**config.mk**
```make
export PLATFORM = ihp-sg13g2
export DESIGN_NAME = ws2812_rx_flat
export DESIGN_NICKNAME = d
export VERILOG_FILES = /design/src/rtl/ws2812_pkg.sv /design/src/rtl/ws2812_rx_if.sv /design/src/rtl/ws2812_rx_sync_edge.sv /design/src/rtl/ws2812_rx.sv /design/src/flat_wrapper.sv
export SDC_FILE = /design/constraint.sdc
export NUM_CORES = 1
export LEC_CHECK = 0
export BUFFER_PORTS_ARGS = -buffer_cell sg13g2_buf_4
export CORE_UTILIZATION = 42
export CTS_CLUSTER_DIAMETER = 100
export DETAILED_ROUTE_END_ITERATION = 10
export GPL_ROUTABILITY_DRIVEN = 0
export SYNTH_ARGS = -nofsm -noshare
export SYNTH_HDL_FRONTEND = slang
export SYNTH_HIERARCHICAL = 1
export SYNTH_SLANG_ARGS = --single-unit
```
**constraint.sdc**
```tcl
create_clock -name clk -period 2.1 [get_ports clk]
set_clock_uncertainty 0.1 [all_clocks]
set_input_delay 0 -clock clk [delete_from_list [all_inputs] [get_ports clk]]
set_output_delay 0 -clock clk [all_outputs]
set_load 0.01 [all_outputs]
```
**src/rtl/ws2812_pkg.sv**
```systemverilog
// ----------------------------------------------------------------------------
// ws2812_pkg
// Shared WS2812 timing constants, the receiver state encoding and a small
// saturating-counter helper. The tick constants assume a 27 MHz clock and are
// also used by the WS2812 transmitter, so both sides agree on bit timing.
// ----------------------------------------------------------------------------
`timescale 1ns/1ps
package ws2812_pkg;

    // High time of a 0 bit, high time of a 1 bit, nominal low time, refresh gap
    localparam int T0H_TICKS  = 9;
    localparam int T1H_TICKS  = 19;
    localparam int TXL_TICKS  = 31;
    localparam int RFSH_TICKS = 1350;

    // A pulse at or above the midpoint of T0H and T1H decodes as a 1
    localparam int BIT_THRESH_TICKS = (T0H_TICKS + T1H_TICKS) / 2;

    localparam int CNT_W     = 11;
    localparam int WORD_BITS = 24;

    typedef enum logic [1:0] {
        SYNC = 2'd0,
        HIGH = 2'd1,
        LOW  = 2'd2
    } rx_state_e;

    // Increment that sticks at lim instead of wrapping
    function automatic logic [CNT_W-1:0] sat_inc(input logic [CNT_W-1:0] v,
                                                 input logic [CNT_W-1:0] lim);
        return (v < lim) ? (v + 11'd1) : lim;
    endfunction

endpackage

```
**src/rtl/ws2812_rx_if.sv**
```systemverilog
// ----------------------------------------------------------------------------
// ws2812_rx_if
// Bundles the serial line and the decoded outputs of the WS2812 receiver.
//   din       : serial line into the decoder (asynchronous to clk)
//   color     : last complete {G,R,B} word
//   valid     : one-cycle pulse when color updates
//   frame_end : one-cycle pulse on reset-gap detection
//   err       : one-cycle pulse on glitch, overlong high or partial word
//   dout      : retimed forward of din for the next node in the chain
// master drives the line and observes results; slave is the decoder.
// ----------------------------------------------------------------------------
`timescale 1ns/1ps
interface ws2812_rx_if;
    logic        din;
    logic [23:0] color;
    logic        valid;
    logic        frame_end;
    logic        err;
    logic        dout;

    modport master (
        output din,
        input  color, valid, frame_end, err, dout
    );

    modport slave (
        input  din,
        output color, valid, frame_end, err, dout
    );
endinterface

```
**src/rtl/ws2812_rx_sync_edge.sv**
```systemverilog
// ----------------------------------------------------------------------------
// sync_edge
// Two-flop synchroniser for an asynchronous input followed by a history
// register and registered rise/fall strobes. Usable for buttons as well.
//   clk, rst_n : clock, asynchronous active-low reset
//   d_i        : asynchronous input
//   level_o    : synchronised level
//   rise_o     : one-cycle strobe after a synchronised 0->1 transition
//   fall_o     : one-cycle strobe after a synchronised 1->0 transition
// ----------------------------------------------------------------------------
`timescale 1ns/1ps
module sync_edge (
    input  logic clk,
    input  logic rst_n,
    input  logic d_i,
    output logic level_o,
    output logic rise_o,
    output logic fall_o
);

    logic meta_q;
    logic sync_q;
    logic prev_q;
    logic rise_q;
    logic fall_q;

    // Synchroniser chain, edge-detect history and registered strobes
    always_ff @(posedge clk or negedge rst_n) begin
        if (!rst_n) begin
            meta_q <= 1'b0;
            sync_q <= 1'b0;
            prev_q <= 1'b0;
            rise_q <= 1'b0;
            fall_q <= 1'b0;
        end else begin
            meta_q <= d_i;
            sync_q <= meta_q;
            prev_q <= sync_q;
            rise_q <= sync_q & ~prev_q;
            fall_q <= ~sync_q & prev_q;
        end
    end

    assign level_o = sync_q;
    assign rise_o  = rise_q;
    assign fall_o  = fall_q;

endmodule

```
**src/rtl/ws2812_rx.sv**
```systemverilog
// ----------------------------------------------------------------------------
// ws2812_rx
// WS2812 receive decoder. Measures each high pulse in clock ticks, decodes
// MSB-first 24-bit words and forwards the rest of the frame on dout, as an
// LED in a daisy chain would.
//   clk   : system clock
//   rst_n : asynchronous active-low reset
//   bus   : ws2812_rx_if.slave (din in; color/valid/frame_end/err/dout out)
// All outputs are registered.
// ----------------------------------------------------------------------------
`timescale 1ns/1ps
module ws2812_rx #(
    parameter int CLK_FREQ         = 27000000,
    parameter int MIN_HIGH_TICKS   = 3,
    parameter int BIT_THRESH_TICKS = ws2812_pkg::BIT_THRESH_TICKS,
    parameter int MAX_HIGH_TICKS   = 40,
    parameter int RESET_TICKS      = ws2812_pkg::RFSH_TICKS
) (
    input  logic        clk,
    input  logic        rst_n,
    ws2812_rx_if.slave  bus
);
    import ws2812_pkg::*;

    // Thresholds must be ordered and fit the 11-bit counters
    if (CLK_FREQ <= 0 || MIN_HIGH_TICKS >= BIT_THRESH_TICKS ||
        BIT_THRESH_TICKS >= MAX_HIGH_TICKS || RESET_TICKS >= 2048) begin : g_param_check
        $error("ws2812_rx: inconsistent timing parameters");
    end

    localparam logic [CNT_W-1:0] MIN_L    = CNT_W'(MIN_HIGH_TICKS);
    localparam logic [CNT_W-1:0] THRESH_L = CNT_W'(BIT_THRESH_TICKS);
    localparam logic [CNT_W-1:0] MAX_L    = CNT_W'(MAX_HIGH_TICKS);
    localparam logic [CNT_W-1:0] RESET_L  = CNT_W'(RESET_TICKS);
    localparam logic [4:0]       LAST_BIT = 5'd23;
    localparam logic [4:0]       FULL_CNT = 5'd24;

    logic line_s;
    logic rise_s;
    logic fall_s;
    logic bit_s;

    rx_state_e        state_q,     state_d;
    logic [CNT_W-1:0] hcnt_q,      hcnt_d;
    logic [CNT_W-1:0] lcnt_q,      lcnt_d;
    logic [4:0]       bit_cnt_q,   bit_cnt_d;
    logic [22:0]      shreg_q,     shreg_d;    // first 23 bits; the 24th goes straight to color
    logic [23:0]      color_q,     color_d;
    logic             pass_q,      pass_d;
    logic             valid_q,     valid_d;
    logic             frame_end_q, frame_end_d;
    logic             err_q,       err_d;
    logic             dout_q,      dout_d;

    sync_edge u_sync (
        .clk     (clk),
        .rst_n   (rst_n),
        .d_i     (bus.din),
        .level_o (line_s),
        .rise_o  (rise_s),
        .fall_o  (fall_s)
    );

    assign bit_s = (hcnt_q >= THRESH_L);

    // Next-state and output decode of the pulse-measuring state machine
    always_comb begin
        state_d     = state_q;
        hcnt_d      = hcnt_q;
        lcnt_d      = lcnt_q;
        bit_cnt_d   = bit_cnt_q;
        shreg_d     = shreg_q;
        color_d     = color_q;
        pass_d      = pass_q;
        valid_d     = 1'b0;
        frame_end_d = 1'b0;
        err_d       = 1'b0;
        dout_d      = pass_q & line_s;

        case (state_q)
            SYNC: begin
                // Wait for a full reset gap before trusting any edge
                if (line_s) begin
                    lcnt_d = 11'd0;
                end else if (lcnt_q == RESET_L - 11'd1) begin
                    state_d   = LOW;
                    lcnt_d    = RESET_L;   // already saturated: no frame_end for this gap
                    bit_cnt_d = 5'd0;
                    shreg_d   = 23'd0;
                    pass_d    = 1'b0;
                end else begin
                    lcnt_d = lcnt_q + 11'd1;
                end
            end

            LOW: begin
                if (rise_s) begin
                    state_d = HIGH;
                    hcnt_d  = 11'd0;
                    lcnt_d  = 11'd0;
                end else if (lcnt_q == RESET_L - 11'd1) begin
                    lcnt_d      = RESET_L;
                    frame_end_d = 1'b1;
                    if (bit_cnt_q != 5'd0 && bit_cnt_q < FULL_CNT) begin
                        err_d = 1'b1;
                    end else begin
                        err_d = 1'b0;
                    end
                    shreg_d   = 23'd0;
                    bit_cnt_d = 5'd0;
                    pass_d    = 1'b0;
                end else begin
                    lcnt_d = sat_inc(lcnt_q, RESET_L);
                end
            end

            HIGH: begin
                if (fall_s) begin
                    state_d = LOW;
                    lcnt_d  = 11'd0;
                    if (hcnt_q < MIN_L) begin
                        err_d = 1'b1;                       // glitch: bit dropped
                    end else if (bit_cnt_q == LAST_BIT) begin
                        color_d   = {shreg_q, bit_s};
                        valid_d   = 1'b1;
                        pass_d    = 1'b1;
                        bit_cnt_d = FULL_CNT;
                    end else if (bit_cnt_q < LAST_BIT) begin
                        shreg_d   = {shreg_q[21:0], bit_s};
                        bit_cnt_d = bit_cnt_q + 5'd1;
                    end else begin
                        bit_cnt_d = bit_cnt_q;              // downstream bits: dout only
                    end
                end else if (hcnt_q == MAX_L - 11'd1) begin
                    hcnt_d    = MAX_L;
                    err_d     = 1'b1;
                    state_d   = SYNC;
                    lcnt_d    = 11'd0;
                    bit_cnt_d = 5'd0;
                    shreg_d   = 23'd0;
                    pass_d    = 1'b0;
                end else begin
                    hcnt_d = sat_inc(hcnt_q, MAX_L);
                end
            end

            default: begin
                state_d = SYNC;
                lcnt_d  = 11'd0;
            end
        endcase
    end

    // State and output registers
    always_ff @(posedge clk or negedge rst_n) begin
        if (!rst_n) begin
            state_q     <= SYNC;
            hcnt_q      <= 11'd0;
            lcnt_q      <= 11'd0;
            bit_cnt_q   <= 5'd0;
            shreg_q     <= 23'd0;
            color_q     <= 24'd0;
            pass_q      <= 1'b0;
            valid_q     <= 1'b0;
            frame_end_q <= 1'b0;
            err_q       <= 1'b0;
            dout_q      <= 1'b0;
        end else begin
            state_q     <= state_d;
            hcnt_q      <= hcnt_d;
            lcnt_q      <= lcnt_d;
            bit_cnt_q   <= bit_cnt_d;
            shreg_q     <= shreg_d;
            color_q     <= color_d;
            pass_q      <= pass_d;
            valid_q     <= valid_d;
            frame_end_q <= frame_end_d;
            err_q       <= err_d;
            dout_q      <= dout_d;
        end
    end

    assign bus.color     = color_q;
    assign bus.valid     = valid_q;
    assign bus.frame_end = frame_end_q;
    assign bus.err       = err_q;
    assign bus.dout      = dout_q;

endmodule

```
**src/flat_wrapper.sv**
```systemverilog
// flat-port wrapper written by rule: the top's interface ports become plain ports
module ws2812_rx_flat import ws2812_pkg::*;
#(
    parameter int CLK_FREQ         = 27000000,
    parameter int MIN_HIGH_TICKS   = 3,
    parameter int BIT_THRESH_TICKS = ws2812_pkg::BIT_THRESH_TICKS,
    parameter int MAX_HIGH_TICKS   = 40,
    parameter int RESET_TICKS      = ws2812_pkg::RFSH_TICKS
)
  (clk, rst_n, bus_din, bus_color, bus_valid, bus_frame_end, bus_err, bus_dout);
  ws2812_rx_if bus_i ();
  input  logic clk;
  input  logic rst_n;
  input wire logic [$bits(bus_i.din)-1:0] bus_din;
  output wire logic [$bits(bus_i.color)-1:0] bus_color;
  output wire logic [$bits(bus_i.valid)-1:0] bus_valid;
  output wire logic [$bits(bus_i.frame_end)-1:0] bus_frame_end;
  output wire logic [$bits(bus_i.err)-1:0] bus_err;
  output wire logic [$bits(bus_i.dout)-1:0] bus_dout;
  assign bus_i.din = bus_din;
  assign bus_color = bus_i.color;
  assign bus_valid = bus_i.valid;
  assign bus_frame_end = bus_i.frame_end;
  assign bus_err = bus_i.err;
  assign bus_dout = bus_i.dout;
  ws2812_rx #(.CLK_FREQ(CLK_FREQ), .MIN_HIGH_TICKS(MIN_HIGH_TICKS), .BIT_THRESH_TICKS(BIT_THRESH_TICKS), .MAX_HIGH_TICKS(MAX_HIGH_TICKS), .RESET_TICKS(RESET_TICKS)) u_core (.clk(clk), .rst_n(rst_n), .bus(bus_i));
endmodule
```
# Yosys cells after proc, flatten, opt, wreduce, memory -nomap -nowiden
# Cells that the tools add are included.
[totals]
regBits = 86
input_bits = 3
output_inout_bits = 28
[op_classes]
add_sub_neg = 3
n_lt_le_gt_ge = 6
eq_ne = 16
n_mux = 59
bitwise = 6
reduce_logical = 11
[op_table]
columns = ["operator", "n"]
rows = [
  ["$mux 23", 8],
  ["$mux 11", 11],
  ["$pmux 23 s3", 1],
  ["$mux 5", 8],
  ["$pmux 11 s3", 1],
  ["$add 11x1->11 const B", 2],
  ["$pmux 11 s2", 1],
  ["$mux 1", 20],
  ["$pmux 5 s3", 1],
  ["$reduce_and 6->1", 2],
  ["$eq 11x11->1 const B", 1],
  ["$eq 11x6->1 const B", 1],
  ["$ge 11x4->1 const B", 1],
  ["$lt 11x11->1 const B", 1],
  ["$lt 11x2->1 const B", 1],
  ["$lt 11x6->1 const B", 1],
  ["$lt 5x5->1 const B", 2],
  ["$mux 2", 5],
  ["$ne 3x2->1 const B", 3],
  ["$ne 2x2->1 const B", 4],
  ["$reduce_and 4->1", 2],
  ["$reduce_and 7->1", 1],
  ["$ne 3x3->1 const B", 2],
  ["$pmux 2 s3", 1],
  ["other kinds (16)", 20],
]

# Longest topological paths before layout
# Gate-level depths: netlist of the first run.
[depth]
depth_word = 6
ltp_mapped = 10
depth_no_buf = 8

# By module
# The synthesis of the first run kept the hierarchy.
[by_module_without_submodules]
columns = ["mod", "n_inst", "cells_each", "area_each_um2", "seq_area_each_um2"]
rows = [
  ["ws2812_rx", 1, 322, 6497.2, 3723.1],
  ["sync_edge", 1, 7, 263.1, 244.9],
]

# Worst setup path after synthesis of the first run
# Ideal clock, no wire load.
[synth_path]
path_kind = "register -> register"
from = "register u_core.hcnt_q[0]"
to = "register u_core.shreg_q[10]"
arrival_time_ns = 1.575
required_ns = 1.878
setup_slack_ns = 0.303
stages_incl_launch_ff = 11
path_buffers = 2
period_less_slack_ns = 1.797
path_cell_list = "dfrbpq_1 > and3_1 > buf_8 > and3_2 > nor2_2 > nor2_2 > inv_2 > nor4_2 > nor2b_2 > buf_8 > mux2_1"
[synth_via]
elab_chain_cells = 3
word_cells_on_any_way = 5
classes_between = "order compare (1); eq/ne (3); reduce/logical (1)"
[synth_lines]
columns = ["element", "line_no", "text"]
rows = [
  ["from (decl)", "ws2812_rx.sv:44", "logic [CNT_W-1:0] hcnt_q, hcnt_d;"],
  ["from (signal assigned)", "ws2812_rx.sv:170", "hcnt_q <= hcnt_d;"],
  ["$lt 11x2->1 / $eq 11x6->1 (equally long branches)", "ws2812_rx.sv:121, ws2812_rx.sv:134", ""],
  ["$ne 3x3->1 (no source line) / $ne 3x2->1 (equally long branches)", "n/a", ""],
  ["$reduce_and 7->1 (no source line) (*)", "n/a", ""],
  ["to (signal assigned)", "ws2812_rx.sv:173", "shreg_q <= shreg_d;"],
  ["to (decl)", "ws2812_rx.sv:47", "logic [22:0] shreg_q, shreg_d;"],
]
# Every way passes the cells marked *; elsewhere a longest branch is shown, timed or not.
# A chain may end at the register's enable or synchronous reset.

# Worst setup path in the final report of the first run
[layout_path]
from = "register u_core.hcnt_q[0]"
to = "register u_core.shreg_q[4]"
# Same word-level chain as after synthesis.

==> flow_summary.yaml, run 1 <==
outcome:
  status: "finished, violations left"
  failed_checks: "max-fanout violations"
global_route:
  grt_antenna_before_repair: 0
  wire_length_of_the_first_global_routing_pass_mm: 15.8
  gr-total-overflow: 0
  via_count_of_the_first_global_routing_pass: 2644
  grt_max_degree: 17
  grtUsageTotal_pct: 5.33
clock_tree:
  cts.repair_timing.setup_buffer_count: 0
  worstSkewPairLatency_ps: 340
  cts.sink_count: 81
  cts-root-to-sink-buffers: 2
  ctsRootBufferMaster: "sg13g2_buf_4"
  cts.repair.resized: 0
  cts_tree: "built"
  cts_max_level: 4
  clk_slew_on_worst_s_h_paths_ps: 30
  cts-buffers-inserted: 17
timing:
  final.min_clock_period_ps: 1830
  rsz_0062_raised_after_global_routing: "false"
  fmaxAchievable_mhz: 546
  final-max-slew-violation-count: 0
  headroom_to_the_max_slew_limit_pct: 88.5
  count_of_endpoints_failing_hold_in_the_final_timing_report: 0
  tns_ps: 0
  final.period_utilization_pct: 87.2
  number_of_max_fanout_violations_in_the_final_report: 1
  final.hold.worst_slack_ps: 31.9
  tightestPinTransition_ps: 287
  setup_ws_ps: 269
  count_of_endpoints_failing_setup_in_the_final_report: 0
critical_path:
  critical_path_peak_fanout: 8
  crit_path_dat_ps: 1950
  crit_chain: "and3_1, and3_2, nor2_2, nor2_2, inv_2, nor4_2, nor2b_2, buf_1, mux2_1"
  reg2reg_slack_ps: 270
  critical_path.startpoint_type: "flop"
  crit_required_ps: 2220
  timing.critical_path.slowest_cell_delay_ps: 240
  setup.worst_path.class: "reg2reg"
  crit_path_frequent_cell: "sg13g2_nor2_2"
  crit_slowest_cell: "sg13g2_buf_1"
  endpoint_kind: "flop"
die:
  nWellTaps: 0
  placeableCoreArea_um2: 15700
  core.rowCount: 33
  chip_height_um: 162
  initial_utilization_pct: 42.9
  floorplan.die.width_um: 162
  full_die_area_um2: 26200
  design.portCount: 31
detailed_routing:
  final_antenna_net_count: 0
  drt-pass1-iter-count: 4
  drtIter0Drc: 128
  drt_drc_violations_left: 0
  routed_wirelength_mm: 9.57
  vias: 2452
  drt-vias-per-instance: 5.94
  routedWlPerCell_um: 23.2
finish:
  finalCoreUtilization_pct: 49.2
  antenna-diode-count: 0
  fillerInstances: 898
  layout-drive-gt1-share_pct: 14.3
  most-common-layout-cells: "81 x sg13g2_dfrbpq_1, 47 x sg13g2_mux2_1, 32 x sg13g2_buf_1, 31 x sg13g2_buf_4, 30 x sg13g2_and2_1"
  areaGrowthSynthToFinish_pct: 14.7
  num-nets-final: 403
  mostFrequentLayoutCell: "sg13g2_dfrbpq_1"
power:
  power.density_nw_per_um2: 418
  power.leakage_nw: 543
  peakVddDrop_mv: 4.47
logic_synthesis:
  mappedNetlistNets: 332
  synth_seq_area_share_pct: 58.7
  number_of_synthesis_warnings: 5
  avgSynthCellArea_um2: 20.5
  syn-instance-count: 329
  synth-seq-cells: 81
  synth.lib_cells_used.distinct: 31
  syn-cell-area_um2: 6760
hold_path:
  hold_path.class: "in2reg"
placed_design:
  post-dp-hpwl_mm: 7.12
  place_ws_ps: 247
  place.port_buffers: 30
run:
  max-cap-violations: 0
==> cell type report <==
type,count,area [um2],area share (%)
Clock buffer,17,392,5.06
Clock inverter,15,81.6,1.05
Inverter,14,78.0,1.01
Multi-Input combinational cell,222,2530,32.7
Sequential cell,81,3970,51.2
Timing Repair Buffer,64,700,9.04
==> final timing paths <==
| kind | start | end | cells past startpoint |
|---|---|---|---|
| worst min register to register | u_core/u_sync/meta_q$_DFF_PN0_ | u_core/u_sync/level_o$_DFF_PN0_ | 0 |
| min in group asynchronous | rst_n | u_core/bus.color[8]$_DFFE_PN0P_ | 2 |
| max in group asynchronous | rst_n | u_core/lcnt_q[7]$_DFFE_PN0P_ | 4 |
| worst max register to register | u_core/hcnt_q[0]$_DFFE_PN0P_ | u_core/shreg_q[4]$_DFFE_PN0P_ | 9 |
| worst max-delay path | u_core/hcnt_q[0]$_DFFE_PN0P_ | u_core/shreg_q[4]$_DFFE_PN0P_ | 9 |
| worst min-delay path | bus_din | u_core/u_sync/meta_q$_DFF_PN0_ | 2 |
==> synthesized netlist by cell type <==
| master | n | area share [%] |
|---|---|---|
| sg13g2_a22oi_1 | 5 | 0.80 |
| sg13g2_nand3_1 | 14 | 1.9 |
| sg13g2_buf_4 | 2 | 0.43 |
| sg13g2_inv_2 | 1 | 0.11 |
| sg13g2_or2_1 | 1 | 0.13 |
| sg13g2_nor2_1 | 7 | 0.75 |
| sg13g2_o21ai_1 | 22 | 3.0 |
| sg13g2_nand4_1 | 5 | 0.81 |
| sg13g2_inv_1 | 13 | 1.0 |
| sg13g2_nor2b_2 | 2 | 0.38 |
| sg13g2_and4_1 | 2 | 0.43 |
| sg13g2_a221oi_1 | 1 | 0.21 |
| sg13g2_nand2b_1 | 5 | 0.67 |
| sg13g2_nand2b_2 | 2 | 0.43 |
| sg13g2_a21o_1 | 7 | 1.3 |
| sg13g2_nand2_1 | 22 | 2.4 |
| sg13g2_nand3b_1 | 2 | 0.38 |
| sg13g2_nor2b_1 | 6 | 0.81 |
| sg13g2_nor4_2 | 1 | 0.32 |
| sg13g2_nor2_2 | 4 | 0.64 |
| sg13g2_buf_8 | 5 | 1.7 |
| sg13g2_and3_2 | 2 | 0.38 |
| sg13g2_nor3_1 | 9 | 1.2 |
| sg13g2_buf_1 | 5 | 0.54 |
| sg13g2_and2_1 | 30 | 4.0 |
| sg13g2_or3_1 | 1 | 0.19 |
| sg13g2_nor4_1 | 5 | 0.81 |
| sg13g2_dfrbpq_1 | 81 | 59 |
| sg13g2_mux2_1 | 47 | 13 |
| sg13g2_a21oi_1 | 15 | 2.0 |
| sg13g2_and3_1 | 5 | 0.94 |
==> layer usage <==
metal / vias to the layer above / global-route usage (%) / routed length (um)
Metal5: - / 0 / 0
Metal4: 0 / 0 / 199
Metal3: 31 / 8.44 / 4190
Metal2: 1050 / 13.4 / 5180
Metal1: 1371 / - / -
==> where the power goes <==
group          internal (mW)  switching, mW
clock                  0.596          0.418
sequential              2.12         0.0135
combinational         0.0321         0.0581
==> flip-flops by register name, summed over array words and instances (netlist names), 2 cells and up <==
| name | flops |
|---|---|
| u_core/shreg_q | 23 |
| u_core/lcnt_q | 11 |
| u_core/bit_cnt_q | 5 |
| u_core/state_q | 2 |
| u_core/hcnt_q | 6 |
| u_core/bus.color | 24 |
==> kinds of logic (layout without fill, tap and decap cells) <==
kind of cell           Yosys count  in the layout  share of synthesized area (%)
AOI/OAI and AO/OA               50             50                           7.30
buffers and inverters           26            110                           3.86
DFF                             81             81                           58.7
muxes                           47             47                           12.6
and+or+nand+nor                125            125                           17.5
==> critical path: cells and delay by family (launching register included) <==
kind	cells	cell delay (ps)
AND/OR/NAND/NOR	6	910
multiplexers	1	210
buffers and inverters	2	280
flip-flops	1	230
==> stage by stage <==
stage	area [um2]	std cells	total power, mW
floorplan	6760	329	2.20
global placement	7240	379	2.24
detailed placement	7240	379	2.24
CTS	7750	413	3.26
global route	7750	413	3.34
finish	7750	413	3.24
==> repair_timing <==
item / in CTS / in global routing
hold buffers: 2 / 0
setup endpoints to repair: 0 / 0
endpoints found under the hold margin: 13 / 0
(Power assumes the default switching activity.)
==> inputs of run 2 (changes only) <==
--- a/config.mk
+++ b/config.mk
@@ -5,11 +5,12 @@
 export SDC_FILE = /design/constraint.sdc
 export NUM_CORES = 1
 export LEC_CHECK = 0
-export BUFFER_PORTS_ARGS = -buffer_cell sg13g2_buf_4
 export CORE_UTILIZATION = 42
 export CTS_CLUSTER_DIAMETER = 100
 export DETAILED_ROUTE_END_ITERATION = 10
+export DONT_BUFFER_PORTS = 1
 export GPL_ROUTABILITY_DRIVEN = 0
+export MAX_ROUTING_LAYER = Metal4
 export SYNTH_ARGS = -nofsm -noshare
 export SYNTH_HDL_FRONTEND = slang
 export SYNTH_HIERARCHICAL = 1
==> run 2 against run 1 <==
Compared with the run above: the flow still finishes with violations (max-fanout violations); worst setup slack worse by 86 ps; non-clock buffer count down 44; die area unchanged; global-route usage up 1.8 points; sequential power about the same; design area down 6.3%; cell count down 11%; hold slack better by 64 ps; first-iteration DRC count up 23%; combinational power down 4.1%; routed wire length down 2.6%; clock power about the same; critical path type unchanged; highest routed layer unchanged.
==> flow_summary.yaml, run 2 (synthesized netlist as in run 1, its figures left out) <==
critical_path:
  reg2regPathDepth: 9
  critical_path_peak_fanout: 8
  worst_r2r_endpoint: "u_core/shreg_q[10]$_DFFE_PN0P_"
  crit_required_ps: 2210
  crit_path_frequent_cell: "sg13g2_nor2_2"
  critical_path.startpoint_type: "flop"
  reg2reg_slack_ps: 180
  endpoint_kind: "flop"
  critical_path_buf_inv_count: 2
  crit_path_dat_ps: 2030
  crit_chain: "and3_1, and3_2, nor2_2, nor2_2, inv_2, nor4_2, nor2b_2, buf_2, mux2_1"
  setup.worst_path.class: "reg2reg"
  worstSetupPathDepth: 9
  critPathLaunch: "u_core/hcnt_q[0]$_DFFE_PN0P_"
  setup.worst_path.end: "u_core/shreg_q[10]$_DFFE_PN0P_"
  critical-path-top-delay-family: "simple AND/OR/NAND/NOR gates"
  crit_slowest_cell: "sg13g2_nor2b_2"
  timing.critical_path.slowest_cell_delay_ps: 260
  timing.rr.start: "u_core/hcnt_q[0]$_DFFE_PN0P_"
clock_tree:
  ctsRootBufferMaster: "sg13g2_buf_4"
  cts.repair_timing.setup_buffer_count: 0
  cts_max_level: 4
  clk_slew_on_worst_s_h_paths_ps: 30
  cts.sink_count: 81
  cts_tree: "built"
  cts-buffers-inserted: 17
  worstSkewPairLatency_ps: 340
  cts-root-to-sink-buffers: 2
detailed_routing:
  routedWlPerCell_um: 25.3
  metal3RoutedLength_mm: 4.06
  drt_drc_violations_left: 0
  metal2_wl_mm: 5.18
  drtIter0Drc: 157
  final_antenna_net_count: 0
  vias: 2363
  drt-pass1-iter-count: 4
  metal4WireLength_um: 82
  routed_wirelength_mm: 9.32
  drt-vias-per-instance: 6.40
power:
  power.leakage_nw: 579
  peakVddDrop_mv: 5.87
  power.density_nw_per_um2: 445
finish:
  num-nets-final: 359
  most-common-layout-cells: "81 x sg13g2_dfrbpq_1, 47 x sg13g2_mux2_1, 30 x sg13g2_and2_1, 28 x sg13g2_inv_1"
  final-seq-area_um2: 3970
  largest_reg_flops: 24
  fillerInstances: 860
  finalNonFillerCells: 369
  layout-drive-gt1-share_pct: 8.67
  antenna-diode-count: 0
  multi_input_comb_area_um2: 2530
  post-route-cell-area_um2: 7260
  mostFrequentLayoutCell: "sg13g2_dfrbpq_1"
  areaGrowthSynthToFinish_pct: 7.46
timing:
  final-max-slew-violation-count: 0
  tightestPinTransition_ps: 299
  number_of_max_fanout_violations_in_the_final_report: 2
  setup_ws_ps: 183
  count_of_endpoints_failing_hold_in_the_final_timing_report: 0
  final.min_clock_period_ps: 1920
  tns_ps: 0
  rsz_0062_raised_after_global_routing: "false"
  final.period_utilization_pct: 91.3
  final.hold.worst_slack_ps: 95.5
  count_of_endpoints_failing_setup_in_the_final_report: 0
  headroom_to_the_max_slew_limit_pct: 88.1
  fmaxAchievable_mhz: 522
die:
  chip_height_um: 162
  floorplan.die.width_um: 162
  core.rowCount: 33
  placeableCoreArea_um2: 15700
  design.portCount: 31
  initial_utilization_pct: 42.9
  nWellTaps: 0
  full_die_area_um2: 26200
placed_design:
  place_inst: 333
  place.port_buffers: 0
  post-dp-hpwl_mm: 6.34
  place_area_um2: 6690
  place_ws_ps: 116
outcome:
  status: "finished, violations left"
  failed_checks: "max-fanout violations"
hold_path:
  hold_path.class: "reg2reg"
global_route:
  grt_max_degree: 82
  grt_antenna_before_repair: 0
  grtUsageTotal_pct: 7.17
  wire_length_of_the_first_global_routing_pass_mm: 15.5
  via_count_of_the_first_global_routing_pass: 2477
  gr-total-overflow: 0
run:
  max-cap-violations: 0
run 2: changes by cell type in the layout (fill, tap and decap cells not counted), sizes merged:
cell / previous run / this run
dlygate4sd3: 2 / 3
buf: 79 / 34
run 2: final cells by class:
class	count	area share, %
clock inverters	15	1.12
repair buffers	20	2.95
inverters	14	1.07
multi-input cells	222	34.8
clock buffers	17	5.39
flip-flops and latches	81	54.6
run 2: power breakdown:
group / total, mW / switching [mW] / internal (mW)
sequential: 2.13 / 0.0121 / 2.12
combinational: 0.0866 / 0.0553 / 0.0312
clock: 1.01 / 0.419 / 0.596
run 2: worst min path at each step:
stage / startpoint / to / slack, ps / cells after the start
global placement: bus_din / u_core/u_sync/meta_q$_DFF_PN0_ / -70 / 0
detailed placement: bus_din / u_core/u_sync/meta_q$_DFF_PN0_ / -70 / 0
finish: u_core/u_sync/meta_q$_DFF_PN0_ / u_core/u_sync/level_o$_DFF_PN0_ / 100 / 0
floorplan: bus_din / u_core/u_sync/meta_q$_DFF_PN0_ / -70 / 0
CTS: rst_n / u_core/bus.color[8]$_DFFE_PN0P_ / -320 / 0
global route: u_core/u_sync/meta_q$_DFF_PN0_ / u_core/u_sync/level_o$_DFF_PN0_ / 100 / 0
run 2: through the flow:
step / total power [mW] / utilization, %
4_1_cts: 3.24 / 45.7
6_report: 3.23 / 46.1
5_1_grt: 3.34 / 46.1
3_3_place_gp: 2.21 / 42.5
2_1_floorplan: 2.20 / -
3_5_place_dp: 2.21 / 42.5
run 2: routing by layer:
layer   global-route usage (%)  share of wire, %  up-vias
Metal5                       -                 0        -
Metal4                       0              0.88        0
Metal2                    13.4                56     1047
Metal1                       -                 -     1288
Metal3                    7.89                44       28
run 2: repair_timing:
item | 4_1_cts | 5_1_grt
hold buffers | 2 | 2
setup endpoints to repair | 0 | 16
gates resized for setup | 0 | 2
hold endpoints to repair | 82 | 81
==> inputs of run 3 (changes only) <==
--- a/config.mk
+++ b/config.mk
@@ -5,12 +5,12 @@
 export SDC_FILE = /design/constraint.sdc
 export NUM_CORES = 1
 export LEC_CHECK = 0
+export ABC_AREA = 1
 export CORE_UTILIZATION = 42
 export CTS_CLUSTER_DIAMETER = 100
 export DETAILED_ROUTE_END_ITERATION = 10
 export DONT_BUFFER_PORTS = 1
 export GPL_ROUTABILITY_DRIVEN = 0
-export MAX_ROUTING_LAYER = Metal4
 export SYNTH_ARGS = -nofsm -noshare
 export SYNTH_HDL_FRONTEND = slang
 export SYNTH_HIERARCHICAL = 1
==> run 3 against run 2 <==
Compared with the run above: the run still ends with max-fanout violations unresolved; register-to-register slack better by 310 ps; count of clock-buffer cells in the layout unchanged; sequential share of layout area shrank 1.5 points; core utilization increased by 0.63 points; routed wire length grew 8.6%; sequential power barely moved; clock power barely moved; critical endpoint unchanged; largest power group unchanged; highest routed layer unchanged.
==> flow_summary.yaml, run 3 <==
outcome:
  status: "finished, violations left"
  failed_checks: "max-fanout violations"
timing:
  tightestPinTransition_ps: 269
  fmaxAchievable_mhz: 623
  count_of_endpoints_failing_setup_in_the_final_report: 0
  final-max-slew-violation-count: 0
  tns_ps: 0
  headroom_to_the_max_slew_limit_pct: 89.3
  number_of_max_fanout_violations_in_the_final_report: 2
  count_of_endpoints_failing_hold_in_the_final_timing_report: 0
  final.period_utilization_pct: 76.5
  final.min_clock_period_ps: 1610
  rsz_0062_raised_after_global_routing: "false"
  setup_ws_ps: 494
finish:
  mostFrequentLayoutCell: "sg13g2_nand2_1"
  layout-drive-gt1-share_pct: 7.03
  areaGrowthSynthToFinish_pct: 7.54
  most-common-layout-cells: "149 x sg13g2_nand2_1, 81 x sg13g2_dfrbpq_1, 69 x sg13g2_inv_1, 54 x sg13g2_nor2_1, 38 x sg13g2_o21ai_1"
  largest_reg_flops: 24
  num-nets-final: 488
  antenna-diode-count: 0
logic_synthesis:
  synth-seq-cells: 81
  synth_seq_area_share_pct: 57.1
  yosys.area.top_type_share_pct: 57.1
  synth.lib_cells_used.distinct: 27
  synthDominantAreaCellType: "sg13g2_dfrbpq_1"
  number_of_synthesis_warnings: 5
  synth.top_cells.by_area: "sg13g2_dfrbpq_1 57%, sg13g2_nand2_1 16%, sg13g2_nor2_1 5.6%"
  syn-cell-area_um2: 6950
  synth.most_common_cell: "sg13g2_nand2_1"
  syn-instance-count: 458
  avgSynthCellArea_um2: 15.2
  mappedNetlistNets: 461
  synth_ff_type: "sg13g2_dfrbpq_1"
  netlist_top_cells_count: "149 x sg13g2_nand2_1, 81 x sg13g2_dfrbpq_1, 54 x sg13g2_inv_1, 54 x sg13g2_nor2_1, 38 x sg13g2_o21ai_1"
critical_path:
  critical_path_peak_fanout: 8
  crit_path_dat_ps: 1730
  setup.worst_path.class: "reg2reg"
  endpoint_kind: "flop"
  crit_required_ps: 2220
  critical_path.startpoint_type: "flop"
die:
  full_die_area_um2: 26800
  nWellTaps: 0
  chip_height_um: 164
  core.rowCount: 33
  initial_utilization_pct: 43.5
  design.portCount: 31
  placeableCoreArea_um2: 16000
  floorplan.die.width_um: 164
clock_tree:
  cts_max_level: 4
  cts-buffers-inserted: 17
  clk_slew_on_worst_s_h_paths_ps: 30
  cts.sink_count: 81
  worstSkewPairLatency_ps: 340
  cts-root-to-sink-buffers: 2
  ctsRootBufferMaster: "sg13g2_buf_4"
  cts.repair.resized: 0
  cts_tree: "built"
detailed_routing:
  metal4WireLength_um: 118
  final_antenna_net_count: 0
  vias: 2873
  routedWlPerCell_um: 20.3
  routed_wirelength_mm: 10.1
  drt_drc_violations_left: 0
  drtIter0Drc: 152
  drt-pass1-iter-count: 4
  metal2_wl_mm: 5.02
  drt-vias-per-instance: 5.77
  metal3RoutedLength_mm: 4.99
global_route:
  gr-total-overflow: 0
  wire_length_of_the_first_global_routing_pass_mm: 17.4
  via_count_of_the_first_global_routing_pass: 2927
  grt_max_degree: 82
  grtUsageTotal_pct: 5.67
  grt_antenna_before_repair: 0
power:
  total_power_mw: 3.23
  peakVddDrop_mv: 8.35
  power.density_nw_per_um2: 432
  power.leakage_nw: 563
placed_design:
  post-dp-hpwl_mm: 7.06
  place.port_buffers: 0
  place_ws_ps: 468
run:
  max-cap-violations: 0
hold_path:
  hold_path.class: "reg2reg"
run 3: cell families (layout without fill, tap and decap cells):
group	after synthesis	after routing	synth area share (%)
AOI/OAI and AO/OA	46	46	6.16
xor gates and xnor gates	6	6	1.25
buffers and inverters	73	113	7.31
DFF	81	81	57.1
muxes	1	1	0.261
and+or+nand+nor	251	251	27.9
run 3: power by group:
part | switching (mW) | total (mW) | internal [mW]
logic | 0.0387 | 0.0648 | 0.0261
registers | 0.0188 | 2.13 | 2.12
clock network | 0.430 | 1.03 | 0.596
total | 0.488 | 3.23 | 2.74
run 3: final cells by class:
cell class                 instances  area, um2
inverter                          60        341
timing repair buffer              21        218
clock buffer                      17        392
fill                             954       8510
multi-input combinational        304       2470
clock inverter                    15       81.6
sequential                        81       3970
run 3: metrics by stage:
| stage | hold WS (ps) | cell area, um2 | instances | utilization (%) |
|---|---|---|---|---|
| 2_1_floorplan | -67.8 | 6950 | 458 | - |
| 3_3_place_gp | -67.4 | 6910 | 462 | 43.2 |
| 3_5_place_dp | -67.4 | 6910 | 462 | 43.2 |
| 4_1_cts | -321 | 7410 | 496 | 46.4 |
| 5_1_grt | 108 | 7480 | 498 | 46.8 |
| 6_report | 97.7 | 7480 | 498 | 46.8 |
run 3: worst paths after layout:
check                                                     from                               end  slack, ps  cells after the start
worst max-delay path             u_core/lcnt_q[10]$_DFFE_PN0P_    u_core/shreg_q[10]$_DFFE_PN0P_        490                      9
worst min register to register  u_core/u_sync/meta_q$_DFF_PN0_   u_core/u_sync/level_o$_DFF_PN0_        100                      0
worst max register to register   u_core/lcnt_q[10]$_DFFE_PN0P_    u_core/shreg_q[10]$_DFFE_PN0P_        490                      9
worst min-delay path            u_core/u_sync/meta_q$_DFF_PN0_   u_core/u_sync/level_o$_DFF_PN0_        100                      0
max in group asynchronous                                rst_n      u_core/hcnt_q[4]$_DFFE_PN0P_       1570                      2
min in group asynchronous                                rst_n  u_core/bus.color[17]$_DFFE_PN0P_        290                      2
run 3: worst max-delay path, cell delays in order, from the launching register on:
cell and delay, ps:
sg13g2_dfrbpq_1 230, sg13g2_nand2_1 70, sg13g2_nor3_1 170, sg13g2_nand3_1 140
sg13g2_nand2_1 80, sg13g2_nand3_1 260, sg13g2_buf_1 170, sg13g2_buf_1 150
sg13g2_nand2_1 60, sg13g2_nand2_1 60
run 3: per-layer routing:
layer	GRT usage, %	up-vias	share of wire, %
Metal1	-	1548	-
Metal4	0	0	1.2
Metal2	13.1	1293	50
Metal5	0	-	0
Metal3	9.91	32	49
run 3: timing repair:
action,CTS,global route
setup buffers,0,0
hold buffers,2,2
endpoints found under the hold margin,82,81
